`config.mk`:
```
export PLATFORM = ihp-sg13g2
export DESIGN_NAME = tile_accum_binarize
export DESIGN_NICKNAME = d
export VERILOG_FILES = /design/src/rtl/tile_accum_binarize.sv
export SDC_FILE = /design/constraint.sdc
export NUM_CORES = 1
export LEC_CHECK = 0
export ABC_CLOCK_PERIOD_IN_PS = 2400
export BUFFER_PORTS_ARGS = -buffer_cell sg13g2_buf_4
export CAP_MARGIN = 25
export CELL_PAD_IN_SITES_DETAIL_PLACEMENT = 0
export CELL_PAD_IN_SITES_GLOBAL_PLACEMENT = 1
export CORE_ASPECT_RATIO = 0.7
export CORE_MARGIN = 22
export CORE_UTILIZATION = 45
export DETAILED_ROUTE_END_ITERATION = 16
export PLACE_DENSITY_LB_ADDON = 0.1
export SLEW_MARGIN = 20
export SYNTH_ARGS = -nofsm -noshare
export SYNTH_HDL_FRONTEND = slang
export SYNTH_SLANG_ARGS = --single-unit
export TNS_END_PERCENT = 10
```
`constraint.sdc`:
```
create_clock -name clk -period 2.4 [get_ports clk]
set_input_delay 0 -clock clk [delete_from_list [all_inputs] [get_ports clk]]
set_output_delay 0 -clock clk [all_outputs]
set_load 0.05 [all_outputs]
```
`src/rtl/tile_accum_binarize.sv`:
```
// Accumulates TILE_CNT partial vectors per output, then emits saturated and binarized results.
// Optional saturation tracking (sat_flag, sat_cnt) is built when TILE_ACCUM_SAT_FLAG_EN is defined.
module tile_accum_binarize #(
  parameter int OUT_DIM  = 4,
  parameter int BIT_CNT  = 8,
  parameter int TILE_CNT = 4,
  parameter int ACC_W    = BIT_CNT + $clog2(TILE_CNT) + 1
) (
  input  logic                              clk,
  input  logic                              rst_n,
  input  logic                              clear,
  input  logic                              in_valid,
  output logic                              in_ready,
  input  logic [OUT_DIM-1:0][BIT_CNT-1:0]   in_data,
  input  logic [OUT_DIM-1:0][ACC_W-1:0]     thresh,
  output logic                              out_valid,
  input  logic                              out_ready,
  output logic [OUT_DIM-1:0][BIT_CNT-1:0]   out_sat,
  output logic [OUT_DIM-1:0]                out_bin
`ifdef TILE_ACCUM_SAT_FLAG_EN
  ,
  output logic [OUT_DIM-1:0]                sat_flag,
  output logic [15:0]                       sat_cnt
`endif
);

  // state | meaning
  // ACCUM | accepting tiles, summing into acc
  // EMIT  | result held on out_sat/out_bin until consumer handshake
  typedef enum logic {ACCUM, EMIT} state_t;

  localparam int CNT_W = (TILE_CNT > 1) ? $clog2(TILE_CNT) : 1;
  localparam logic [CNT_W-1:0] LAST_TILE = CNT_W'(TILE_CNT - 1);
  localparam logic signed [ACC_W-1:0] SAT_MAX = {{(ACC_W-BIT_CNT+1){1'b0}}, {(BIT_CNT-1){1'b1}}};
  localparam logic signed [ACC_W-1:0] SAT_MIN = {{(ACC_W-BIT_CNT+1){1'b1}}, {(BIT_CNT-1){1'b0}}};

  state_t                           state;
  logic [CNT_W-1:0]                 tile_cnt;
  logic signed [ACC_W-1:0]          acc [OUT_DIM];
  logic signed [ACC_W-1:0]          sum [OUT_DIM];
  logic [OUT_DIM-1:0][BIT_CNT-1:0]  sat_nxt;
  logic [OUT_DIM-1:0]               bin_nxt;
  logic [OUT_DIM-1:0]               hi_clip;
  logic [OUT_DIM-1:0]               lo_clip;
  logic                             accept;
  logic                             last_tile;

  assign accept    = in_valid && in_ready && (state == ACCUM);
  assign last_tile = (tile_cnt == LAST_TILE);

  // Final sum includes the tile being accepted this cycle
  always_comb begin
    for (int i = 0; i < OUT_DIM; i++) begin
      sum[i]     = acc[i] + $signed({{(ACC_W-BIT_CNT){in_data[i][BIT_CNT-1]}}, in_data[i]});
      hi_clip[i] = (sum[i] > SAT_MAX);
      lo_clip[i] = (sum[i] < SAT_MIN);
      if (hi_clip[i])
        sat_nxt[i] = SAT_MAX[BIT_CNT-1:0];
      else if (lo_clip[i])
        sat_nxt[i] = SAT_MIN[BIT_CNT-1:0];
      else
        sat_nxt[i] = sum[i][BIT_CNT-1:0];
      bin_nxt[i] = (sum[i] >= $signed(thresh[i]));
    end
  end

`ifdef TILE_ACCUM_SAT_FLAG_EN
  logic [15:0] flag_cnt;

  always_comb begin
    flag_cnt = '0;
    for (int i = 0; i < OUT_DIM; i++)
      flag_cnt = flag_cnt + 16'(sat_flag[i]);
  end

  always_ff @(posedge clk or negedge rst_n) begin
    if (!rst_n) begin
      sat_flag <= '0;
      sat_cnt  <= '0;
    end else if (clear) begin
      sat_cnt <= '0;
    end else if (accept && last_tile) begin
      sat_flag <= hi_clip | lo_clip;
    end else if (state == EMIT && out_ready) begin
      sat_cnt <= sat_cnt + flag_cnt;
    end
  end
`endif

  always_ff @(posedge clk or negedge rst_n) begin
    if (!rst_n) begin
      state     <= ACCUM;
      tile_cnt  <= '0;
      in_ready  <= 1'b0;
      out_valid <= 1'b0;
      out_sat   <= '0;
      out_bin   <= '0;
      for (int i = 0; i < OUT_DIM; i++) acc[i] <= '0;
    end else if (clear) begin
      state     <= ACCUM;
      tile_cnt  <= '0;
      in_ready  <= 1'b1;
      out_valid <= 1'b0;
      for (int i = 0; i < OUT_DIM; i++) acc[i] <= '0;
    end else begin
      case (state)
        ACCUM: begin
          in_ready <= 1'b1;
          if (accept) begin
            for (int i = 0; i < OUT_DIM; i++) acc[i] <= sum[i];
            if (last_tile) begin
              tile_cnt  <= '0;
              out_sat   <= sat_nxt;
              out_bin   <= bin_nxt;
              out_valid <= 1'b1;
              in_ready  <= 1'b0;
              state     <= EMIT;
            end else begin
              tile_cnt <= tile_cnt + 1'b1;
            end
          end
        end
        EMIT: begin
          if (out_ready) begin
            for (int i = 0; i < OUT_DIM; i++) acc[i] <= '0;
            out_valid <= 1'b0;
            in_ready  <= 1'b1;
            state     <= ACCUM;
          end
        end
        default: state <= ACCUM;
      endcase
    end
  end

endmodule

```
==> summary.txt, run 1 <==
Status
  – Failing checks: max-fanout violations
  – Outcome: finished with violations

Synth
  – Post-synthesis xor/xnor area fraction: 0.0952
  – Ys Warns: 1
  – Register bit total from synthesis: 85
  – Unique masters post-synth: 36
  – Multiplexer share of the synthesized area: 0.0325
  – Main synth FF type: dfrbpq_1
  – Main combinational cell family by area after synthesis: simple AND/OR/NAND/NOR gates
  – Compound-gate portion of the synthesized area: 0.190
  – Syn avg cell area: 13.6 um^2
  – Synth top area share: 0.355
  – Mapped Cells: 866
  – Post-Synthesis Cell Area: 11700 um^2
  – Largest area contributor in the netlist: dfrbpq_1
  – Synth top cells by count: o21ai_1 (103), nand2_1 (94), nor2_1 (91)
  – Net Count, Synth: 947
  – Sequential share of the synthesized area: 0.355
  – Top-count cell post-synth: o21ai_1
  – Largest cells by area after synthesis: dfrbpq_1 (35%), o21ai_1 (8.0%), xnor2_1 (6.9%)
  – Simple-gate share of the synthesized area: 0.251

Global routing
  – Total Routing Usage GR: 0.0841
  – Initial antenna violation count: 0
  – First-pass GRT wire length: 41900 um
  – Vias in the first global route: 6430
  – Grt ovf: 0
  – Largest net degree at the start of global routing: 17

Power
  – Static leakage: 796 nW
  – Int Power: 3.98 mW
  – Maximum VDD drop: 26.7 mV
  – Clock Power Share: 0.267
  – Seq pwr share: 0.438
  – Net Sw Frac: 0.293
  – Comb power frac: 0.294
  – Psw: 1.65 mW
  – Power per Cell Area: 395 nW/um^2

Critical path
  – Setup crit end kind: flip-flop
  – WS Path Type: reg2reg
  – CP bufs+invs: 0
  – Max Fanout on Critical Path: 8
  – CP delay by family, top: compound AO/OA/AOI/OAI gates
  – Worst Path Arrival: 2350 ps
  – Worst path slowest cell: o21ai_1
  – Crit-path cells: a22oi_1, nor3_2, a21o_2, a22oi_1, o21ai_1, nand3_1, o21ai_1, xnor2_1, a221oi_1, a221oi_1
  – Type of origin of the critical path: flip-flop
  – Max incr delay on CP: 320 ps
  – Worst EP required: 2550 ps

Die
  – Core Region: 25500 um^2
  – Die W: 237 um
  – Num rows: 35
  – I/O pins: 119
  – Tapcell Cnt: 0
  – Die Area: 42500 um^2
  – Initial Util: 0.460
  – Die height: 179 um

STA
  – Max-fanout violation count: 1
  – WHS: 21.2 ps
  – Fin Setup TNS: 0 ps
  – Worst slew pin tran: 449 ps
  – Period Utilization, post-route: 0.916
  – Slew Limit Fails: 0
  – Slew HR: 0.821
  – Max Freq: 0.455 GHz
  – Post-Route Skew: 14.6 ps
  – Post-layout minimum cycle time: 2200 ps
  – Unrepaired setup endpoints after global routing: false
  – Fin. Hold Viols: 0
  – Endpoints failing setup: 0

Clock tree
  – Clock tree buffer depth: 2
  – Clk Latency, worst-skew pair: 300 ps
  – Post-cts sizing count: 0
  – Clock slew seen by the registers of the worst setup and hold paths: 30 ps
  – CTS tree: built
  – Num Clock Sinks: 85
  – H-tree levels: 4
  – Clk root buf: buf_8
  – Total CTS buffers: 17

Routing
  – Vias/cell: 6.24
  – Initial DRC count: 257
  – Via total after detailed routing: 6325
  – Routed WL: 26800 um
  – DRC: 0
  – Wire per inst: 26.4 um
  – DR pass1 iterations: 5
  – Antenna viol nets, final: 0

Flow run
  – Max Cap Violations: 0

Cells and area
  – Synth-to-Final Area Change: 21.5%
  – Antenna cells: 0
  – Nets: 1086
  – Share of cells above drive strength 1: 0.147

Placement
  – PortBufs: 118
  – Post-detail-place hpwl: 21500 um
  – GPL Wtd Cong: 0.512

Min path
  – Hold Crit Class: in2reg
==> layer usage <==
metal,GRT usage,routed length [um]
Metal5,0,0
Metal4,0.00106,406
Metal3,0.137,12000
Metal2,0.207,14400
==> placed cells by master, fill, tap and decap left out, types with 2 or more instances in the layout <==
master         synthesis  final
nand4_1                3      3
a22oi_1               33     33
nor2_2                 3      3
nor3_2                 2      2
nor4_1                16     16
a221oi_1              16     16
nand3_1               16     16
buf_4                  3    119
dfrbpq_1              85     85
buf_16                 1     16
mux2_1                21     21
nor2_1                91     91
inv_1                 50     61
buf_2                  5      3
a21oi_1               55     55
dlygate4sd3_1          0     16
xnor2_1               56     56
and3_1                 4      4
nor2b_1               13     13
nor3_1                30     30
buf_1                 48     45
o21ai_1              103    103
xor2_1                21     21
a21o_1                14     14
nand2_1               94     94
and2_1                19     19
nand3b_1               4      4
or3_1                  7      7
nand2b_1              22     22
or2_1                 19     19
==> path summary, 6_finish.rpt <==
kind / startpoint / endpoint / slack [ps] / cells after the start
max in group asynchronous: rst_n / acc[32]$_DFFE_PN0P_ / 1430 / 5
setup reg to reg: acc[22]$_DFFE_PN0P_ / out_bin[1]$_DFFE_PN0P_ / 200 / 10
setup / recovery: acc[22]$_DFFE_PN0P_ / out_bin[1]$_DFFE_PN0P_ / 200 / 10
min in group asynchronous: rst_n / acc[4]$_DFFE_PN0P_ / 270 / 2
hold reg to reg: out_sat[4]$_DFFE_PN0P_ / out_sat[4]$_DFFE_PN0P_ / 290 / 2
hold / removal: thresh[31] / out_bin[2]$_DFFE_PN0P_ / 20 / 4
==> power by group through the flow <==
stage	combinational, mW	clock (mW)	sequential [mW]
2_1_floorplan	0.850	0	2.71
5_1_grt	1.81	1.57	2.50
3_5_place_dp	1.63	0	2.49
3_3_place_gp	1.60	0	2.48
6_report	1.66	1.50	2.47
4_1_cts	1.65	1.52	2.47
==> logic make-up after synthesis <==
family | Yosys count
compound gates | 223
xor+xnor | 77
buf+inv | 113
flops | 85
mux | 21
simple gates | 347
==> state kept, by name, summed over array words and instances (netlist names) <==
name / count
acc: 44
tile_cnt: 2
state: 1
out_valid: 1
in_ready: 1
out_bin: 4
out_sat: 32
==> area by class of cell <==
class	count	area, um^2
sequential	85	4160
multi-input combinational	668	6680
inverter	50	272
clock inverter	11	59.9
timing repair buffer	183	2340
fill	1442	11300
clock buffer	17	749
==> what timing repair did <==
action                     4_1_cts  5_1_grt
hold buffers                    16        0
hold endpoints to repair        17        0
setup buffers                    0        7
setup endpoints to repair        0        1
==> worst register-to-register path: cells and delay by family (launching register included) <==
kind            cells  stage delay (ps)
compound gates      7             1170
flops               1              250
xor+xnor            1              220
simple gates        2              410
==> metrics by stage <==
step	utilization	worst slack (ps)	area, um^2	std cells	total power, mW
after global placement	0.515	352	13100	963	4.08
after detailed placement	0.515	209	13100	963	4.12
after CTS	0.557	203	14200	1007	5.65
after global routing	0.559	0.0522	14300	1014	5.88
final	0.559	202	14300	1014	5.63
after floorplan	-	641	11700	866	3.56
(Power assumes the default switching activity.)
==> run 2, diff against run 1 <==
--- a/config.mk
+++ b/config.mk
@@ -16,2 +16,4 @@
 export DETAILED_ROUTE_END_ITERATION = 16
+export GPL_ROUTABILITY_DRIVEN = 0
+export GPL_TIMING_DRIVEN = 0
 export PLACE_DENSITY_LB_ADDON = 0.1
==> constraint.sdc (replaced) <==
create_clock -name clk -period 2.4 [get_ports clk]
set_input_delay 0.12 -clock clk [delete_from_list [all_inputs] [get_ports clk]]
set_output_delay 0.12 -clock clk [all_outputs]
set_load 0.05 [all_outputs]
==> summary.txt, run 2 (synthesis gave the netlist of run 1 again) <==
STA
  – Period Utilization, post-route: 0.924 (+0.00806)
  – Post-layout minimum cycle time: 2220 ps (+19.4 ps)
  – Fin Setup TNS: 0 ps (unchanged)
  – Endpoints failing setup: 0 (unchanged)
  – Slew Limit Fails: 0 (unchanged)
  – Slew HR: 0.850 (+0.0293)
  – WHS: 30.2 ps (+9.00 ps)
  – Max-fanout violation count: 1 (unchanged)
  – Fin. Hold Viols: 0 (unchanged)
  – Worst slew pin tran: 376 ps (-73.4 ps)
  – Max Freq: 0.451 GHz (-0.87%)
  – Post-Route Skew: 6.90 ps (-7.75 ps)

Power
  – Static leakage: 781 nW (-1.9%)
  – Clock Power Share: 0.266 (about the same)
  – Maximum VDD drop: 7.32 mV (-73%)
  – Psw: 1.66 mW (+0.85%)
  – Tot Pwr: 5.68 mW (+0.76%)
  – Comb power frac: 0.308 (+0.014)
  – Power per Cell Area: 391 nW/um^2 (-1.0%)
  – Seq pwr share: 0.426 (-0.012)
  – Net Sw Frac: 0.293 (about the same)
  – Int Power: 4.01 mW (+0.73%)

Global routing
  – First-pass GRT wire length: 44200 um (+5.6%)
  – Vias in the first global route: 6628 (+3.1%)
  – Total Routing Usage GR: 0.0902 (+0.00616)
  – Initial antenna violation count: 0 (unchanged)
  – Grt ovf: 0 (unchanged)
  – Largest net degree at the start of global routing: 17 (unchanged)

Critical path
  – Worst path slowest cell: dlygate4sd3_1
  – R2R Path End: out_bin[3]$_DFFE_PN0P_
  – Crit-path cells: dlygate4sd3_1, buf_16, a22oi_1, nor3_2, a21o_2, a22oi_1, o21ai_1, buf_8, buf_2, nand3_1, o21ai_1, xnor2_1, a221oi_1, a221oi_1
  – FF-to-FF setup slack: 200 ps (about the same)
  – Type of origin of the critical path: input port
  – CP bufs+invs: 4 (+4)
  – WS Path Type: in2reg
  – Worst Path Arrival: 2370 ps (+20 ps)
  – Number of cells on the worst reg-to-reg path: 14 (+4)
  – Setup crit end kind: flip-flop
  – Max Fanout on Critical Path: 8 (unchanged)
  – CP delay by family, top: compound AO/OA/AOI/OAI gates
  – Worst reg2reg path startpoint: acc[0]$_DFFE_PN0P_
  – Max incr delay on CP: 400 ps (+80 ps)
  – Worst EP required: 2550 ps (about the same)

Clock tree
  – Clk root buf: buf_8
  – Clock slew seen by the registers of the worst setup and hold paths: 30 ps (about the same)
  – Clock tree buffer depth: 2 (unchanged)
  – Total CTS buffers: 17 (unchanged)
  – Clk Latency, worst-skew pair: 300 ps (about the same)
  – H-tree levels: 4 (unchanged)
  – Num Clock Sinks: 85 (unchanged)
  – CTS tree: built

Routing
  – Initial DRC count: 348 (+35%)
  – Wire per inst: 27.3 um (+3.5%)
  – Vias/cell: 6.16 (-1.3%)
  – DRC: 0 (unchanged)
  – Routed WL: 28700 um (+7.1%)
  – DR pass1 iterations: 4 (-1)
  – Via total after detailed routing: 6464 (+2.2%)
  – Antenna viol nets, final: 0 (unchanged)

Status
  – Outcome: finished with violations
  – Failing checks: max-fanout violations

Die
  – Die W: 237 um (unchanged)
  – Tapcell Cnt: 0 (unchanged)
  – I/O pins: 119 (unchanged)
  – Die height: 179 um (unchanged)
  – Core Region: 25500 um^2 (unchanged)
  – Num rows: 35 (unchanged)
  – Die Area: 42500 um^2 (unchanged)
  – Initial Util: 0.460 (unchanged)

Cells and area
  – Synth-to-Final Area Change: 23.7%
  – Fillcell total: 1444 (+0.14%)
  – Top reg by flops: acc
  – Most frequent cells in the layout: buf_4 (111), o21ai_1 (103), nand2_1 (94), buf_1 (91), nor2_1 (90)
  – Final Non-Filler Cells: 1050 (+3.6%)
  – Antenna cells: 0 (unchanged)
  – Max FFs per register: 44 (unchanged)
  – Fin area: 14500 um^2 (+1.8%)
  – Top flop regs: acc x44, out_sat x32, out_bin x4
  – Most common cell after layout, fill and taps aside: buf_4
  – Nets: 1122 (+3.3%)
  – Share of cells above drive strength 1: 0.148 (+0.000676)

Flow run
  – Max Cap Violations: 0 (unchanged)

Min path
  – Hold-critical path endpoint: acc[0]$_DFFE_PN0P_
  – Hold path startpoint: in_data[24]
  – Hold Crit Class: in2reg
  – Worst hold path stage count: 3 (-1)

Placement
  – Post-detail-place hpwl: 23100 um (+7.5%)
  – Post-Place Cells: 1007 (+4.6%)
  – Post-DP Area: 13500 um^2 (+3.1%)
  – PortBufs: 108 (-8.5%)
[run 2: final cells by class]
type / instances / area (um^2) / share of cell area
multi-input combinational: 668 / 6700 / 0.462
sequential: 85 / 4160 / 0.287
timing repair buffer: 156 / 1950 / 0.134
clock buffer: 17 / 749 / 0.0516
buffer: 63 / 624 / 0.0430
inverter: 50 / 272 / 0.0187
clock inverter: 11 / 59.9 / 0.00412
[run 2: worst max-delay path by stage]
stage / startpoint / endpoint / slack (ps) / depth (start not counted)
finish: in_data[8] / out_bin[1]$_DFFE_PN0P_ / 180 / 14
global route: acc[0]$_DFFE_PN0P_ / out_bin[3]$_DFFE_PN0P_ / -0.5 / 14
CTS: in_data[8] / out_bin[1]$_DFFE_PN0P_ / 2 / 14
detailed placement: acc[0]$_DFFE_PN0P_ / out_bin[3]$_DFFE_PN0P_ / 70 / 14
global placement: acc[0]$_DFFE_PN0P_ / out_bin[3]$_DFFE_PN0P_ / 340 / 13
floorplan: acc[0]$_DFFE_PN0P_ / out_bin[3]$_DFFE_PN0P_ / 640 / 13
[run 2: through the flow]
stage	worst slack, ps	util
floorplan	641	-
global placement	339	0.521
detailed placement	71.6	0.531
CTS	1.94	0.564
global route	-0.540	0.569
finish	183	0.569
[run 2: what timing repair did]
action                                  in CTS  in global routing
endpoints found under the setup margin       0                 12
setup buffers                                0                 12
resized for setup                            0                  5
hold buffers                                 3                  0
hold endpoints to repair                     3                  0
[run 2: routing by layer]
metal	wire length, um	part of all wire	vias to the layer above	global-route usage
Metal4	631	0.022	2	0.000845
Metal2	15100	0.53	2966	0.220
Metal5	31	0.0011	-	0
Metal1	-	-	3367	-
Metal3	13000	0.45	129	0.148
[run 2: worst register-to-register path, stage by stage (launching register included)]
cell,delay [ps]
dfrbpq_1,170
buf_4,90
a22oi_1,190
nor4_2,110
nor4_2,200
o21ai_1,110
a221oi_1,200
buf_4,150
buf_2,130
and2_1,120
a22oi_1,120
xnor2_1,190
o21ai_1,80
a21o_1,120
a22oi_1,80
[run 2: power by group through the flow]
stage	clock (mW)	combinational [mW]	sequential [mW]
after floorplan	0	0.850	2.71
after global placement	0	1.67	2.43
after detailed placement	0	1.72	2.44
after CTS	1.54	1.74	2.42
after global routing	1.59	1.90	2.44
final	1.51	1.75	2.42
==> run 3, diff against run 2 <==
Settings changed: ABC_AREA set to 1, CORE_UTILIZATION 45 to 43.
==> summary.txt, run 3 <==
Status
  – Outcome: finished with violations
  – Failing checks: max-fanout violations

STA
  – Max-fanout violation count: 1 (unchanged)
  – Post-layout minimum cycle time: 2100 ps (-113 ps)
  – Max Freq: 0.475 GHz (+5.4%)
  – Post-Route Skew: 10.4 ps (+3.50 ps)
  – Unrepaired setup endpoints after global routing: false
  – Worst slew pin tran: 393 ps (+17.0 ps)
  – Endpoints failing setup: 0 (unchanged)
  – Slew HR: 0.843 (-0.00679)
  – Final worst slack: 295 ps (+113 ps)
  – Slew Limit Fails: 0 (unchanged)
  – Fin Setup TNS: 0 ps (unchanged)
  – Fin. Hold Viols: 0 (unchanged)
  – Period Utilization, post-route: 0.877 (-0.0470)

Power
  – Tot Pwr: 5.65 mW (-0.51%)
  – Power per Cell Area: 434 nW/um^2 (+11%)
  – Maximum VDD drop: 9.59 mV (+31%)
  – Static leakage: 759 nW (-2.9%)

Routing
  – Wire per inst: 24.6 um (-9.8%)
  – Routed WL: 24600 um (-14%)
  – DRC: 0 (unchanged)
  – DR pass1 iterations: 4 (unchanged)
  – Antenna viol nets, final: 0 (unchanged)
  – Initial DRC count: 228 (-34%)
  – Via total after detailed routing: 5513 (-15%)
  – Vias/cell: 5.53 (-10%)

Flow run
  – Max Cap Violations: 0 (unchanged)

Synth
  – Synth top area share: 0.403 (+0.0478)
  – Synth top cells by count: nand2_1 (265), inv_1 (96), dfrbpq_1 (85)
  – Largest area contributor in the netlist: dfrbpq_1
  – Net Count, Synth: 908 (-4.1%)
  – Largest cells by area after synthesis: dfrbpq_1 (40%), nand2_1 (19%), o21ai_1 (7.2%)
  – Unique masters post-synth: 30 (-17%)
  – Top-count cell post-synth: nand2_1
  – Post-Synthesis Cell Area: 10300 um^2 (-12%)
  – Register bit total from synthesis: 85 (unchanged)
  – Syn avg cell area: 12.5 um^2 (-7.7%)
  – Sequential share of the synthesized area: 0.403 (+0.0478)
  – Mapped Cells: 827 (-4.5%)
  – Main synth FF type: dfrbpq_1
  – Ys Warns: 1 (unchanged)

Cells and area
  – Fin area: 13000 um^2 (-10%)
  – Max FFs per register: 44 (unchanged)
  – Final Non-Filler Cells: 997 (-5.0%)
  – Top flop regs: acc x44, out_sat x32, out_bin x4
  – Antenna cells: 0 (unchanged)
  – Nets: 1069 (-4.7%)
  – Most common cell after layout, fill and taps aside: nand2_1
  – Most frequent cells in the layout: nand2_1 (265), buf_4 (116), inv_1 (107), dfrbpq_1 (85), o21ai_1 (82)
  – Share of cells above drive strength 1: 0.169 (+0.0209)
  – Top reg by flops: acc
  – Synth-to-Final Area Change: 25.8%

Die
  – Die height: 174 um (-3.0%)
  – Die Area: 39900 um^2 (-6.1%)
  – I/O pins: 119 (unchanged)
  – Tapcell Cnt: 0 (unchanged)
  – Num rows: 34 (-2.9%)
  – Die W: 229 um (-3.2%)
  – Core Region: 23800 um^2 (-6.7%)
  – Initial Util: 0.434 (-0.0254)

Global routing
  – Grt ovf: 0 (unchanged)
  – First-pass GRT wire length: 37900 um (-14%)
  – Total Routing Usage GR: 0.0833 (-0.00700)
  – Vias in the first global route: 5793 (-13%)
  – Initial antenna violation count: 0 (unchanged)
  – Largest net degree at the start of global routing: 17 (unchanged)

Critical path
  – Type of origin of the critical path: flip-flop
  – Max Fanout on Critical Path: 6 (-2)
  – R2R Path End: out_sat[18]$_DFFE_PN0P_
  – Setup crit end kind: flip-flop
  – Worst reg2reg path startpoint: acc[11]$_DFFE_PN0P_
  – WS Path Type: reg2reg
  – Worst Path Arrival: 2280 ps (-90 ps)
  – Worst EP required: 2570 ps (+20 ps)
  – FF-to-FF setup slack: 300 ps (+100 ps)
  – Number of cells on the worst reg-to-reg path: 16 (+2)

Min path
  – Hold Crit Class: in2reg
  – Hold path startpoint: clear
  – Hold-critical path endpoint: tile_cnt[0]$_DFFE_PN0P_
  – Worst hold path stage count: 2 (-1)

Placement
  – Post-DP Area: 12200 um^2 (-9.9%)
  – Setup WS pre-CTS: 306 ps (+234 ps)
  – Post-detail-place hpwl: 20500 um (-11%)
  – Post-Place Cells: 969 (-3.8%)
  – PortBufs: 114 (+5.6%)

Clock tree
  – Clk Latency, worst-skew pair: 300 ps (about the same)
  – H-tree levels: 4 (unchanged)
  – Setup bufs post-CTS: 0 (unchanged)
  – Num Clock Sinks: 85 (unchanged)
  – Clock slew seen by the registers of the worst setup and hold paths: 30 ps (about the same)
  – Clock tree buffer depth: 2 (unchanged)
  – CTS Hold Bufs: 0 (-3)
  – Post-cts sizing count: 0 (unchanged)
  – CTS tree: built
  – Total CTS buffers: 17 (unchanged)
  – Clk root buf: buf_8
run 3: cell count changes after synthesis, sizes merged, moves of 21 or more:
cell	before	now
buf	63	16
a21oi	56	29
inv	50	98
xnor2	56	26
nor2	94	59
nand3	16	54
mux2	21	0
nand2	94	290
nor3	32	5
a22oi	33	2
o21ai	103	82
run 3: critical path, stage by stage (launching register included):
cell	delay, ps
dfrbpq_1	210
nand2_2	80
o21ai_1	250
nand2_2	100
nand2_2	40
nand2_2	70
nand3_1	80
nand3_1	150
nand3_1	70
nand3_1	170
o21ai_1	210
xor2_1	140
o21ai_1	110
buf_4	130
nor2_2	40
a21oi_1	80
nand2_1	60
run 3: report_power, final:
group	internal [mW]	switching (mW)
Clock	1.01	0.474
Combinational	0.640	1.05
Sequential	2.32	0.152
run 3: worst max path at each step:
stage,from,endpoint,depth (start not counted)
2_1_floorplan,acc[11]$_DFFE_PN0P_,out_sat[17]$_DFFE_PN0P_,16
5_1_grt,acc[11]$_DFFE_PN0P_,out_sat[19]$_DFFE_PN0P_,15
3_5_place_dp,acc[11]$_DFFE_PN0P_,out_sat[21]$_DFFE_PN0P_,15
4_1_cts,acc[11]$_DFFE_PN0P_,out_sat[21]$_DFFE_PN0P_,15
6_report,acc[11]$_DFFE_PN0P_,out_sat[18]$_DFFE_PN0P_,16
3_3_place_gp,acc[11]$_DFFE_PN0P_,out_sat[19]$_DFFE_PN0P_,17
run 3: final cells by class:
type	count	area, um^2
fill	1358	10800
multi-input combinational	626	5480
sequential	85	4160
timing repair buffer	142	1860
clock buffer	17	749
inverter	98	537
buffer	18	161
clock inverter	11	59.9
run 3: kinds of logic (layout without fill, tap and decap cells):
kind of cell	after synthesis	in the layout	synth area share
DFF	85	85	0.403
AOI/OAI and AO/OA	115	115	0.103
xor gates and xnor gates	47	47	0.0660
buffers and inverters	116	286	0.0675
and+or+nand+nor	464	464	0.360
run 3: through the flow:
step / hold slack [ps] / util
5_1_grt: 32.2 / 0.546
3_3_place_gp: 287 / 0.504
2_1_floorplan: 217 / -
6_report: 40.8 / 0.546
4_1_cts: 29.2 / 0.546
3_5_place_dp: 291 / 0.512
run 3: metal layers:
| layer | part of all wire | track usage | wire [um] |
|---|---|---|---|
| Metal2 | 0.52 | 0.195 | 12800 |
| Metal3 | 0.47 | 0.142 | 11500 |
| Metal4 | 0.012 | 0.000876 | 303 |
| Metal5 | 0 | 0 | 0 |
